<file path="src/rtl/muldiv_iter.sv">
// Iterative unsigned multiply/divide unit: shift-add multiply and restoring divide,
// one bit per cycle, fixed 33-cycle latency from accept to the done pulse.
module muldiv_iter #(
  parameter int unsigned WIDTH = 32,
  parameter int unsigned CNT_W = 5
) (
  input  logic             clk,
  input  logic             rst,
  input  logic             start,
  input  logic [3:0]       op,
  input  logic [WIDTH-1:0] x,
  input  logic [WIDTH-1:0] y,
  input  logic             flush,
  output logic             busy,
  output logic             done,
  output logic [WIDTH-1:0] result,
  output logic [WIDTH-1:0] result2
);

  localparam logic [3:0] OpMul = 4'h3;
  localparam logic [3:0] OpDiv = 4'h4;

  typedef enum logic [1:0] {StIdle, StCalc, StDone} state_e;

  state_e             r_state;
  logic [CNT_W-1:0]   r_cnt;
  logic [3:0]         r_op;
  logic [WIDTH-1:0]   r_x;
  logic [WIDTH-1:0]   r_y;
  logic [2*WIDTH-1:0] r_acc;

  logic               w_accept;
  logic               w_last;
  logic [2*WIDTH-1:0] w_addend;
  logic [2*WIDTH-1:0] w_mul_next;
  logic [CNT_W-1:0]   w_bit_idx;
  logic [WIDTH:0]     w_shift;
  logic               w_ge;
  logic [WIDTH:0]     w_diff;
  logic [2*WIDTH-1:0] w_div_next;
  logic [2*WIDTH-1:0] w_acc_next;

  always_comb begin
    w_accept   = start && !flush && ((op == OpMul) || (op == OpDiv));
    w_last     = (r_cnt == CNT_W'(WIDTH - 1));
    w_addend   = r_y[r_cnt] ? ({{WIDTH{1'b0}}, r_x} << r_cnt) : '0;
    w_mul_next = r_acc + w_addend;
    // Divide: upper half is the partial remainder, quotient bits shift into the lower half.
    w_bit_idx  = CNT_W'(WIDTH - 1) - r_cnt;
    w_shift    = {r_acc[2*WIDTH-1:WIDTH], r_x[w_bit_idx]};
    w_ge       = (w_shift >= {1'b0, r_y});
    w_diff     = w_ge ? (w_shift - {1'b0, r_y}) : w_shift;
    w_div_next = {w_diff[WIDTH-1:0], r_acc[WIDTH-2:0], w_ge};
    w_acc_next = (r_op == OpMul) ? w_mul_next : w_div_next;
  end

  always_ff @(posedge clk or posedge rst) begin
    if (rst) begin
      r_state <= StIdle;
      r_cnt   <= '0;
      r_op    <= '0;
      r_x     <= '0;
      r_y     <= '0;
      r_acc   <= '0;
      busy    <= 1'b0;
      done    <= 1'b0;
      result  <= '0;
      result2 <= '0;
    end else begin
      case (r_state)
        StIdle, StDone: begin
          done <= 1'b0;
          if (w_accept) begin
            r_x     <= x;
            r_y     <= y;
            r_op    <= op;
            r_acc   <= '0;
            r_cnt   <= '0;
            busy    <= 1'b1;
            r_state <= StCalc;
          end else begin
            busy    <= 1'b0;
            r_state <= StIdle;
          end
        end
        StCalc: begin
          if (flush) begin
            busy    <= 1'b0;
            done    <= 1'b0;
            r_state <= StIdle;
          end else begin
            r_acc <= w_acc_next;
            r_cnt <= r_cnt + 1'b1;
            if (w_last) begin
              result  <= w_acc_next[WIDTH-1:0];
              result2 <= w_acc_next[2*WIDTH-1:WIDTH];
              busy    <= 1'b0;
              done    <= 1'b1;
              r_state <= StDone;
            end
          end
        end
        default: begin
          busy    <= 1'b0;
          done    <= 1'b0;
          r_state <= StIdle;
        end
      endcase
    end
  end

endmodule

</file>
<file path="config.mk">
export PLATFORM = ihp-sg13g2
export DESIGN_NAME = muldiv_iter
export DESIGN_NICKNAME = d
export VERILOG_FILES = /design/src/rtl/muldiv_iter.sv
export SDC_FILE = /design/constraint.sdc
export NUM_CORES = 1
export LEC_CHECK = 0
export BUFFER_PORTS_ARGS = -buffer_cell sg13g2_buf_1
export CELL_PAD_IN_SITES_DETAIL_PLACEMENT = 1
export CELL_PAD_IN_SITES_GLOBAL_PLACEMENT = 2
export CORE_ASPECT_RATIO = 1.4
export CORE_MARGIN = 35
export CORE_UTILIZATION = 44
export CTS_CLUSTER_SIZE = 7
export DETAILED_ROUTE_END_ITERATION = 10
export GPL_ROUTABILITY_DRIVEN = 0
export PLACE_DENSITY_LB_ADDON = 0.1
export SLEW_MARGIN = 10
export SYNTH_ARGS = -nofsm -noshare
export SYNTH_HDL_FRONTEND = slang
export SYNTH_SLANG_ARGS = --single-unit
</file>
<file path="constraint.sdc">
create_clock -name clk -period 9.5 [get_ports clk]
set_input_delay 1.425 -clock clk [delete_from_list [all_inputs] [get_ports clk]]
set_output_delay 1.425 -clock clk [all_outputs]
set_load 0.05 [all_outputs]
</file>
-- Word level (Yosys, flattened, before mapping)
Cells that the tools add are included.
W data, S select, Z words.
- RAM bits: 0
- logic and storage cells: 62
- memories: 0
- register bits after elaboration: 205
- output and inout bits: 66
- latch bits: 0
- input bits: 72
- memory bits (read-only): 0
- divide/modulo/power cells: 0
- muxes and demuxes: 24
- order comparisons: 3
- add/sub/neg operators: 4
- multiply operators: 0
- reductions and logical operators: 10
- equality and inequality tests: 9
- bitwise gates (word level): 1
- shift-type cells: 1
- operators by type and width (cell ; count):
    $mux W64 ; 4
    $pmux W64 S2 ; 1
    $add A64 B64 Y64 ; 1
    $shl A32 B5 Y64 ; 1
    $ge A33 B32 Y1 ; 1
    $mux W32 ; 1
    $sub A32 B32 Y32 ; 1
    $lt A5 B6 Y1 const B ; 2
    $bmux W1 S5 ; 2
    $mux W5 ; 2
    $pmux W5 S2 ; 1
    $mux W1 ; 9
    $eq A4 B2 Y1 const B ; 2
    $reduce_and A3 Y1 ; 2
    $add A5 B1 Y5 const B ; 1
    $eq A5 B5 Y1 const B ; 1
    $sub A5 B5 Y5 const A ; 1
    $eq A4 B3 Y1 const B ; 1
    $mux W2 ; 2
    $ne A2 B2 Y1 const B ; 2
    $pmux W2 S2 ; 1
    $ne A3 B3 Y1 const B ; 1
    $eq A2 B1 Y1 const B ; 1
    $eq A2 B2 Y1 const B ; 1
    other kinds (9) ; 10

-- Longest topological paths before layout
Gate-level depths: netlist of the first run.
- depth in word-level cells: 8
- mapped depth: 30
- mapped depth without buffers: 18

-- Worst setup path before layout of the first run
Ideal clock, no wire load.
- path type: flip-flop to flip-flop
- start: reg r_cnt[1]
- end: reg result2[29]
- setup time: 0.121 ns
- arrival: 3.166 ns
- slack: 6.213 ns
- path buffers: 9
- cell stages (with the launch flop): 28
- period minus slack after synthesis: 3.287 ns
- data required time: 9.379 ns
- cells stage by stage: dfrbpq_1 -> buf_16 -> buf_16 -> buf_16 -> mux2_2 -> mux4_1 -> a221oi_1 -> a221oi_1 -> buf_2 -> xnor2_1 -> and3_1 -> nand4_1 -> nor4_2 -> or3_1 -> buf_2 -> o21ai_1 -> buf_4 -> a21o_1 -> or4_1 -> buf_4 -> a221oi_1 -> buf_2 -> o21ai_1 -> mux2_1 -> a22oi_1 -> buf_2 -> or4_1 -> nand3_1
- cells in the longest elaborated chain, start to end: 6
- elaborated cells on any way between the ends: 14
- classes of those cells: 3 x add/sub; 1 x order compare; 1 x eq/ne; 1 x shift; 7 x mux; 1 x reduce/logical
- RTL lines (element ; RTL line ; text):
    from (decl) ; 26 ; logic [CNT_W-1:0] r_cnt;
    from (signal assigned) ; 93 ; r_cnt <= r_cnt + 1'b1;
    $sub A5 B5 Y5 ; 49 ; w_bit_idx = CNT_W'(WIDTH - 1) - r_cnt;
    $bmux W1 S5 ; 50 ; w_shift = {r_acc[2*WIDTH-1:WIDTH], r_x[w_bit_idx]};
    $mux W1 (not written as such) ; 50 ;
    $sub A32 B32 Y32 or $ge A33 B32 Y1 (tied branches) ; 52, 51 ;
    $mux W32 ; 52 ; w_diff = w_ge ? (w_shift - {1'b0, r_y}) : w_shift;
    $mux W64 ; 54 ; w_acc_next = (r_op == OpMul) ? w_mul_next : w_div_next;
    to (signal assigned) ; 96 ; result2 <= w_acc_next[2*WIDTH-1:WIDTH];
    to (decl) ; 17 ; output logic [WIDTH-1:0] result2
Parallel ways exist; a longest one is shown, timed or not. The select of a mux whose other input is x is not followed.
A chain may end at the register's enable or synchronous reset.

-- Worst setup path in the final report of the first run
- start: reg r_cnt[0]
- end: reg r_acc[61]
- cells in the longest elaborated chain, start to end: 8
- elaborated cells on any way between the ends: 14
- classes of those cells: 3 x add/sub; 1 x order compare; 1 x shift; 9 x mux
- RTL lines (element ; RTL line ; text):
    $sub A5 B5 Y5 ; 49 ;
    $bmux W1 S5 ; 50 ;
    $mux W1 (not written as such) ; 50 ;
    $sub A32 B32 Y32 or $ge A33 B32 Y1 (tied branches) ; 52, 51 ;
    $mux W32 ; 52 ;
    $mux W64 (*) ; 54 ;
    $mux W64 (*) ; 87 ; if (flush) begin
    $pmux W64 S2 (*) ; 70 ; case (r_state)
    to (signal assigned) ; 92 ; r_acc <= w_acc_next;
    to (decl) ; 30 ; logic [2*WIDTH-1:0] r_acc;
Mark *: on every way between the ends. The rest lies on a longest branch, timed or not. The select of a mux whose other input is x is not followed.

==> qor.txt, run 1 <==
Die Ht -> 402 µm
post-route insts no fill -> 2519
crit path capture type -> flip-flop
Largest stage delay, worst path -> 0.45 ns
slowest library cell on the worst path -> a221oi_1
antenna viol nets, final -> 0
number of global-route vias before repair -> 17800
P per Cell Area -> 130 mW/mm²
Chip Width -> 307 µm
Total GRT Usage -> 0.0960
vias -> 17800
Post-Syn Nets -> 2544
final instance area -> 0.0356 mm²
first-pass iteration count of the detailed router -> 6
worst-path cell chain -> buf_1, buf_1, buf_1, buf_1, buf_1, mux4_1, mux2_2, a221oi_1, a221oi_1, xnor2_1, nor2_2, nand4_1, nor4_2, or3_1, o21ai_1, a21o_1, or4_1, a221oi_1, o21ai_1, mux2_1, a22oi_1, o21ai_1, nand2b_1
Final Routed Wirelength -> 92100 µm
Metal4 wire len -> 4670 µm
die area -> 0.124 mm²
Crit path top cell by count -> buf_1
Synth Warn # -> 1
CTS HTree Levels -> 3
Critical Path RT -> 9.65 ns
top layer in use -> Metal5
CTS buffer count -> 38
share of cells above drive strength 1 -> 0.0290
sequential share of the synthesized area -> 0.286
Post-CTS Setup Bufs -> 0
Metal2 wire length -> 51800 µm
Leak -> 2590 nW
Placement Cell Area -> 0.0338 mm²
Max clock buf depth -> 3
row cnt -> 87
clock latency on the worst-skew pair -> 0.27 ns
TritonCTS clock tree -> built
final core utilization -> 0.457
commonest non-fill, non-tap cell in the layout -> buf_1
CP max FO -> 8
DRC -> 0
Reg-to-Reg End -> r_acc[61]$_DFFE_PP0P_
CORE AREA -> 0.0780 mm²
CP Launch Type -> flip-flop
Mean Syn Cell Area -> 14.0 µm²
fmax -> 0.184 GHz
Gate Count Post-Synth -> 2472
largest net degree at the start of global routing -> 9
Tap Cells -> 0
Detailed Route Iter0 Violations -> 1187
Mapped Area -> 0.0347 mm²
area delta synth->final -> 2.60%
first-pass GRT wire length -> 137000 µm
Port Buf Inserts -> 137
crit path DAT -> 5.58 ns
most frequent cells in the layout -> buf_1 (343), o21ai_1 (318), nand2_1 (249)
final setup violation count -> 0
hold path cells -> 2
Period Utilization, post-route -> 0.571
I/O Pins -> 138
Via density -> 7.06
clock slew at reported path FFs -> 0.03 ns
antenna violations before repair -> 0
WS Path Type -> reg2reg
DP HPWL -> 77000 µm
fin. max-slew vios -> 0
Worst Skew -> 0.0117 ns
worst hold-check path type -> reg2reg
Final Critical Period -> 5.43 ns
WL/cell -> 36.6 µm
max-fanout violation count -> 0
synth unique cells -> 40
RSZ-0062 raised after global routing -> no
CTS root buf -> buf_16
Initial Util -> 0.445
Slew headroom -> 0.762
hold_buf cts -> 0
Worst R2R Start -> r_cnt[0]$_DFFE_PP0P_
FF-to-FF path depth -> 23
hold_sp -> result[8]$_DFFE_PP0P_
fin nets -> 2590
flop-to-flop setup slack -> 4.07 ns
Routed Metal3 length -> 35600 µm
# diodes -> 0
measured slew at the worst slew-check pin -> 0.598 ns
FF+latch count, synth -> 203
VDD IR-drop max -> 2.27 mV
WHS Endpoint -> result[8]$_DFFE_PP0P_
status -> finished, final reports clean
CTS sink count -> 203
Cells after DPL -> 2478
number of max-cap violations -> 0
final hold vios -> 0
WP buf/inv -> 5
total global routing overflow -> 0
Total Neg Setup Slack -> 0 ns
post-CTS sizing -> 0
Crit path max-delay family -> compound AO/OA/AOI/OAI gates
[state kept, by name, summed over array words and instances, names as in the netlist]
register,cells
result,32
result2,32
r_x,32
done,1
r_y,32
r_acc,64
r_op,4
r_state,1
r_cnt,5
[where the power goes]
part           total, W  switching (W)  internal, W
combinational   0.00209        0.00122     0.000869
sequential      0.00162       0.000217      0.00140
clock          0.000920       0.000291     0.000627
total           0.00462        0.00173      0.00289
[layout make-up]
cell class,instances,area (µm²)
multi-input combinational,1822,20700
sequential,203,9940
inverter,110,610
timing repair buffer,343,2490
clock buffer,41,1860
fill,5553,42400
[worst max path at each step]
stage / from / to / cells after the start
floorplan: rst / done$_DFFE_PP0P_ / 1
global placement: r_cnt[1]$_DFFE_PP0P_ / result2[6]$_DFFE_PP0P_ / 24
detailed placement: r_cnt[1]$_DFFE_PP0P_ / r_acc[36]$_DFFE_PP0P_ / 24
CTS: r_cnt[1]$_DFFE_PP0P_ / r_acc[36]$_DFFE_PP0P_ / 24
global route: r_cnt[1]$_DFFE_PP0P_ / r_acc[36]$_DFFE_PP0P_ / 24
finish: r_cnt[0]$_DFFE_PP0P_ / r_acc[61]$_DFFE_PP0P_ / 23
[per-stage QoR]
stage          hold slack, ns  setup WS (ns)  total power, W
6_report                0.277           4.07         0.00462
3_5_place_dp            0.268           4.09         0.00369
3_3_place_gp            0.264           4.16         0.00365
5_1_grt                 0.283           3.63         0.00490
2_1_floorplan           0.255           4.43         0.00335
4_1_cts                 0.275           4.10         0.00462
[kinds of logic after synthesis]
kind of cell / share of synthesized area
DFF: 0.286
buffers and inverters: 0.117
AOI/OAI and AO/OA: 0.168
and+or+nand+nor: 0.220
muxes: 0.144
xor gates and xnor gates: 0.0648
[routing by layer]
layer	vias up	track usage
Metal1	8800	-
Metal3	465	0.132
Metal4	6	0.00968
Metal5	-	0
Metal2	8506	0.255
[worst register-to-register path, stage delays in order (launching register included)]
cell	delay (ns)
dfrbpq_1	0.31
buf_1	0.33
buf_1	0.32
buf_1	0.25
buf_1	0.24
buf_1	0.26
mux4_1	0.33
mux2_2	0.20
a221oi_1	0.27
a221oi_1	0.15
xnor2_1	0.20
nor2_2	0.09
nand4_1	0.22
nor4_2	0.16
or3_1	0.15
o21ai_1	0.16
a21o_1	0.16
or4_1	0.30
a221oi_1	0.45
o21ai_1	0.20
mux2_1	0.16
a22oi_1	0.17
o21ai_1	0.11
nand2b_1	0.09
[synth_stat cells, drive strengths merged]
cell type	number	area, µm²
nor2	178	1300
mux4	65	2480
a22oi	55	597
a221oi	47	682
xnor2	127	1840
or2	27	245
nor3	69	684
nor4	20	272
mux2	138	2510
and3	16	203
and4	8	116
nand3b	10	127
o21ai	318	2880
nor2b	58	526
nand2b	41	372
xor2	28	406
a21oi	127	1170
nand2	252	1840
nand4	4	43.5
buf	337	3450
and2	50	454
a21o	40	508
nand3	110	998
inv	110	610
dfrbpq	203	9940
or3	24	305
or4	10	145
No activity file was read; power rests on OpenSTA's default activity.
==> run 2: changes to the inputs <==
- ABC_AREA: default -> 1
- CORE_UTILIZATION: 44 -> 35
- clock period: 9.5 -> 4.7 ns (I/O delays scaled with it)
==> run 2 against run 1 <==
  * Combinational power is 99% higher
  * Sequential share of layout area is 3.2 points higher
  * Area after synthesis is 14% lower
  * First-iteration DRC count is 35% lower
  * Sequential power is 90% higher
  * Critical path type unchanged
==> qor.txt, run 2 <==
Top reg by flops -> r_acc
Synth Warn # -> 1
fmax -> 0.229 GHz
final setup violation count -> 0
sequential share of the synthesized area -> 0.333
area occupied by multi-input gates -> 0.0161 mm²
CP Launch Type -> flip-flop
Max clock buf depth -> 3
Post-Syn Nets -> 2402
first-pass GRT wire length -> 124000 µm
Placement Cell Area -> 0.0299 mm²
worst slack, placed -> 0.0588 ns
WP buf/inv -> 3
Worst Skew -> 0.00629 ns
row cnt -> 90
CTS buffer count -> 38
Mapped Area -> 0.0298 mm²
slowest library cell on the worst path -> dfrbpq_2
Slew headroom -> 0.531
die area -> 0.132 mm²
Mean Syn Cell Area -> 12.8 µm²
synth unique cells -> 40
# diodes -> 0
Synth area leader -> dfrbpq_1
Tap Cells -> 0
total global routing overflow -> 0
WL/cell -> 32.7 µm
Leak -> 3140 nW
register area -> 0.00995 mm²
final setup margin -> 0.332 ns
fin. max-slew vios -> 0
Die Ht -> 416 µm
vias -> 15900
DRC -> 0
Yosys top cell area share -> 0.333
Largest stage delay, worst path -> 0.26 ns
Post-synth top cells -> nand2_1 (431), nor2_1 (338), o21ai_1 (242)
antenna viol nets, final -> 0
I/O Pins -> 138
FF+latch count, synth -> 203
P per Cell Area -> 284 mW/mm²
max-fanout violation count -> 0
fill count -> 6391
WS Path Type -> reg2reg
Pwr Total -> 0.00911 W
synth top area cells -> dfrbpq_1 (33%), nand2_1 (10%), nor2_1 (8.2%)
ys flop type -> dfrbpq_1
Largest register FFs -> 64
CTS HTree Levels -> 3
WHS -> 0.274 ns
Detailed Route Iter0 Violations -> 769
worst hold-check path type -> reg2reg
share of cells above drive strength 1 -> 0.103
largest net degree at the start of global routing -> 9
Critical Path RT -> 4.85 ns
top-count cell post-synth -> nand2_1
crit path capture type -> flip-flop
final hold vios -> 0
commonest non-fill, non-tap cell in the layout -> nand2_1
antenna violations before repair -> 0
CTS sink count -> 203
number of max-cap violations -> 0
final instance area -> 0.0320 mm²
Via density -> 6.12
Total Neg Setup Slack -> 0 ns
CTS root buf -> buf_16
fin nets -> 2673
Final Critical Period -> 4.37 ns
status -> finished, final reports clean
Final Routed Wirelength -> 85200 µm
Crit path max-delay family -> simple AND/OR/NAND/NOR gates
CORE AREA -> 0.0839 mm²
most frequent cells in the layout -> nand2_1 (423), nor2_1 (332), buf_1 (319)
Initial Util -> 0.356
clock latency on the worst-skew pair -> 0.27 ns
measured slew at the worst slew-check pin -> 1.18 ns
TritonCTS clock tree -> built
area delta synth->final -> 7.30%
DP HPWL -> 72500 µm
VDD IR-drop max -> 7.16 mV
first-pass iteration count of the detailed router -> 5
clock slew at reported path FFs -> 0.03 ns
Chip Width -> 317 µm
number of global-route vias before repair -> 16200
Gate Count Post-Synth -> 2330
hold_buf cts -> 0
crit path DAT -> 4.52 ns
Crit path top cell by count -> nand2_2
Total GRT Usage -> 0.0841
CP max FO -> 8
Period Utilization, post-route -> 0.929
Port Buf Inserts -> 137
[run 2: cell count changes in the layout (fill, tap and decap cells not counted), moves of 76 or more]
cell	previous run	this run
nand2_1	249	423
nor2_1	176	332
inv_1	106	227
nand2_2	3	117
a21oi_1	123	213
xnor2_1	127	43
o21ai_1	318	242
[run 2: stage by stage]
step                       util  std cells
after floorplan               -       2330
final                     0.382       2602
after CTS                 0.378       2581
after detailed placement  0.356       2540
after global routing      0.382       2602
after global placement    0.356       2540
[run 2: layout make-up]
cell class / instances / share of cell area
repair buffers: 346 / 0.0811
inverters: 255 / 0.0469
flip-flops and latches: 203 / 0.311
multi-input cells: 1757 / 0.503
clock buffers: 41 / 0.0581
[run 2: cells by family (layout without fill, tap and decap cells)]
kind of cell,count (synthesis),in the layout,share of synthesized area
multiplexers,69,69,0.0423
flip-flops,203,203,0.333
AO/OA/AOI/OAI,512,512,0.162
AND/OR/NAND/NOR,1115,1115,0.304
XOR/XNOR,61,61,0.0297
buffers and inverters,370,642,0.129
[run 2: final timing paths]
check / start / to / slack, ns / depth (start not counted)
min in group asynchronous: rst / r_acc[12]$_DFFE_PP0P_ / 1.14 / 3
min reg2reg: r_op[3]$_DFFE_PP0P_ / r_op[3]$_DFFE_PP0P_ / 0.27 / 1
max in group asynchronous: rst / r_y[4]$_DFFE_PP0P_ / 2.67 / 6
min: r_op[3]$_DFFE_PP0P_ / r_op[3]$_DFFE_PP0P_ / 0.27 / 1
max reg2reg: r_cnt[0]$_DFFE_PP0P_ / r_acc[61]$_DFFE_PP0P_ / 0.33 / 55
max: r_cnt[0]$_DFFE_PP0P_ / r_acc[61]$_DFFE_PP0P_ / 0.33 / 55
[run 2: where the power goes]
group / total [W] / switching (W) / internal, W
clock network: 0.00187 / 0.000601 / 0.00127
registers: 0.00308 / 0.000241 / 0.00284
logic: 0.00416 / 0.00278 / 0.00137
[run 2: what timing repair did]
action                                  in CTS  in global routing
endpoints found under the setup margin       0                 66
resized for setup                            0                 33
setup buffers                                0                 21
[run 2: routing by layer]
layer   vias to the layer above  routed length (µm)  GRT usage
Metal2                     7468               50800      0.231
Metal1                     8210                   -          -
Metal4                        0                2480    0.00430
Metal3                      252               31900      0.113
Metal5                        -                   0          0
==> run 3: changes to the inputs <==
- CORE_ASPECT_RATIO: 1.4 -> default
- CORE_MARGIN: 35 -> 25
==> run 3 against run 2 <==
  * Combinational power about the same
  * Flip-flop and latch count did not move
  * Clock skew up 0.0044 ns
  * Worst setup slack better by 0.096 ns
  * Clock-buffer cell count stayed put
==> qor.txt, run 3 (same netlist as run 2, synthesis figures left out) <==
clock latency on the worst-skew pair -> 0.27 ns
VDD IR-drop max -> 26.4 mV
number of global-route vias before repair -> 16400
CORE AREA -> 0.0837 mm²
Final Routed Wirelength -> 80000 µm
area delta synth->final -> 7.50%
Total GRT Usage -> 0.0884
Metal2 wire length -> 43100 µm
Metal4 wire len -> 1340 µm
measured slew at the worst slew-check pin -> 1.14 ns
WS Path Type -> reg2reg
Initial Util -> 0.357
CTS sink count -> 203
Critical Path RT -> 4.85 ns
Final Critical Period -> 4.27 ns
I/O Pins -> 138
WL/cell -> 30.8 µm
row cnt -> 76
final hold vios -> 0
CP Launch Type -> flip-flop
Period Utilization, post-route -> 0.909
final setup violation count -> 0
Tap Cells -> 0
Worst R2R Start -> r_cnt[0]$_DFFE_PP0P_
Via density -> 6.03
die area -> 0.117 mm²
crit path launch -> r_cnt[0]$_DFFE_PP0P_
most frequent cells in the layout -> nand2_1 (427), nor2_1 (333), buf_1 (313)
TritonCTS clock tree -> built
CTS root buf -> buf_16
Port Buf Inserts -> 137
CP max FO -> 8
WHS -> 0.275 ns
max-fanout violation count -> 0
DRC -> 0
Largest stage delay, worst path -> 0.28 ns
# diodes -> 0
FF-to-FF path depth -> 43
P per Cell Area -> 283 mW/mm²
Reg-to-Reg End -> result2[31]$_DFFE_PP0P_
clock slew at reported path FFs -> 0.02 ns
Largest register FFs -> 64
CTS buffer count -> 38
antenna viol nets, final -> 0
number of max-cap violations -> 0
CTS HTree Levels -> 3
crit path capture type -> flip-flop
Detailed Route Iter0 Violations -> 775
fill count -> 6268
worst slack, placed -> 0.0868 ns
fin. max-slew vios -> 0
first-pass GRT wire length -> 119000 µm
Worst Skew -> 0.0107 ns
Die Ht -> 342 µm
Chip Width -> 342 µm
final setup margin -> 0.427 ns
Crit path top cell by count -> nand2_2
crit path DAT -> 4.43 ns
share of cells above drive strength 1 -> 0.100
flop-to-flop setup slack -> 0.43 ns
end of the critical path -> result2[31]$_DFFE_PP0P_
Top reg by flops -> r_acc
status -> finished, final reports clean
antenna violations before repair -> 0
first-pass iteration count of the detailed router -> 5
DP HPWL -> 68000 µm
fin nets -> 2672
Routed Metal3 length -> 35600 µm
Leak -> 3140 nW
vias -> 15700
largest net degree at the start of global routing -> 9
total global routing overflow -> 0
slowest library cell on the worst path -> o21ai_1
fmax -> 0.234 GHz
Max clock buf depth -> 3
Slew headroom -> 0.547
worst hold-check path type -> reg2reg
commonest non-fill, non-tap cell in the layout -> nand2_1
## run 3: final cells by class
class	instances	area, µm²	area share
Clock buffer	41	1860	0.0580
Sequential cell	203	9950	0.310
Timing Repair Buffer	345	2690	0.0839
Multi-Input combinational cell	1757	16100	0.501
Inverter	255	1500	0.0468
## run 3: report_power, final
part | total (W) | switching [W] | internal, W
clock | 0.00187 | 0.000604 | 0.00127
combinational | 0.00417 | 0.00277 | 0.00140
sequential | 0.00304 | 0.000203 | 0.00284
total | 0.00909 | 0.00358 | 0.00550
## run 3: through the flow
step / utilization / power, W / instance area (µm²) / setup TNS [ns] / cells
after floorplan: - / 0.00631 / 29800 / 0 / 2330
after detailed placement: 0.359 / 0.00720 / 30100 / 0 / 2549
after global routing: 0.383 / 0.00973 / 32100 / -0.00828 / 2601
final: 0.383 / 0.00909 / 32100 / 0 / 2601
after global placement: 0.359 / 0.00716 / 30100 / 0 / 2549
after CTS: 0.381 / 0.00910 / 31900 / 0 / 2590
## run 3: critical path, delay by kind of cell (launching register included)
| family | cells | cell delay, ns |
|---|---|---|
| AOI/OAI and AO/OA | 4 | 0.70 |
| buffers and inverters | 9 | 1.08 |
| and+or+nand+nor | 30 | 2.09 |
| DFF | 1 | 0.26 |
## run 3: timing repair
| action | 4_1_cts | 5_1_grt |
|---|---|---|
| gates resized for setup | 0 | 20 |
| setup buffers | 0 | 11 |
| hold buffers | 0 | 0 |
| endpoints found under the setup margin | 0 | 34 |
## run 3: metal layers
layer / share of wire / up-vias / track usage
Metal2: 0.54 / 7328 / 0.218
Metal1: - / 8191 / -
Metal4: 0.017 / 0 / 0.000723
Metal5: 0 / - / 0
Metal3: 0.44 / 168 / 0.142
## run 3: worst min-delay path by stage
stage | cells past startpoint | slack, ns | end | from
after floorplan | 1 | 0.26 | r_op[3]$_DFFE_PP0P_ | r_op[3]$_DFFE_PP0P_
after global placement | 1 | 0.27 | r_op[3]$_DFFE_PP0P_ | r_op[3]$_DFFE_PP0P_
after detailed placement | 1 | 0.27 | r_op[3]$_DFFE_PP0P_ | r_op[3]$_DFFE_PP0P_
after CTS | 1 | 0.28 | r_op[3]$_DFFE_PP0P_ | r_op[3]$_DFFE_PP0P_
after global routing | 1 | 0.29 | r_op[3]$_DFFE_PP0P_ | r_op[3]$_DFFE_PP0P_
final | 1 | 0.27 | r_op[3]$_DFFE_PP0P_ | r_op[3]$_DFFE_PP0P_
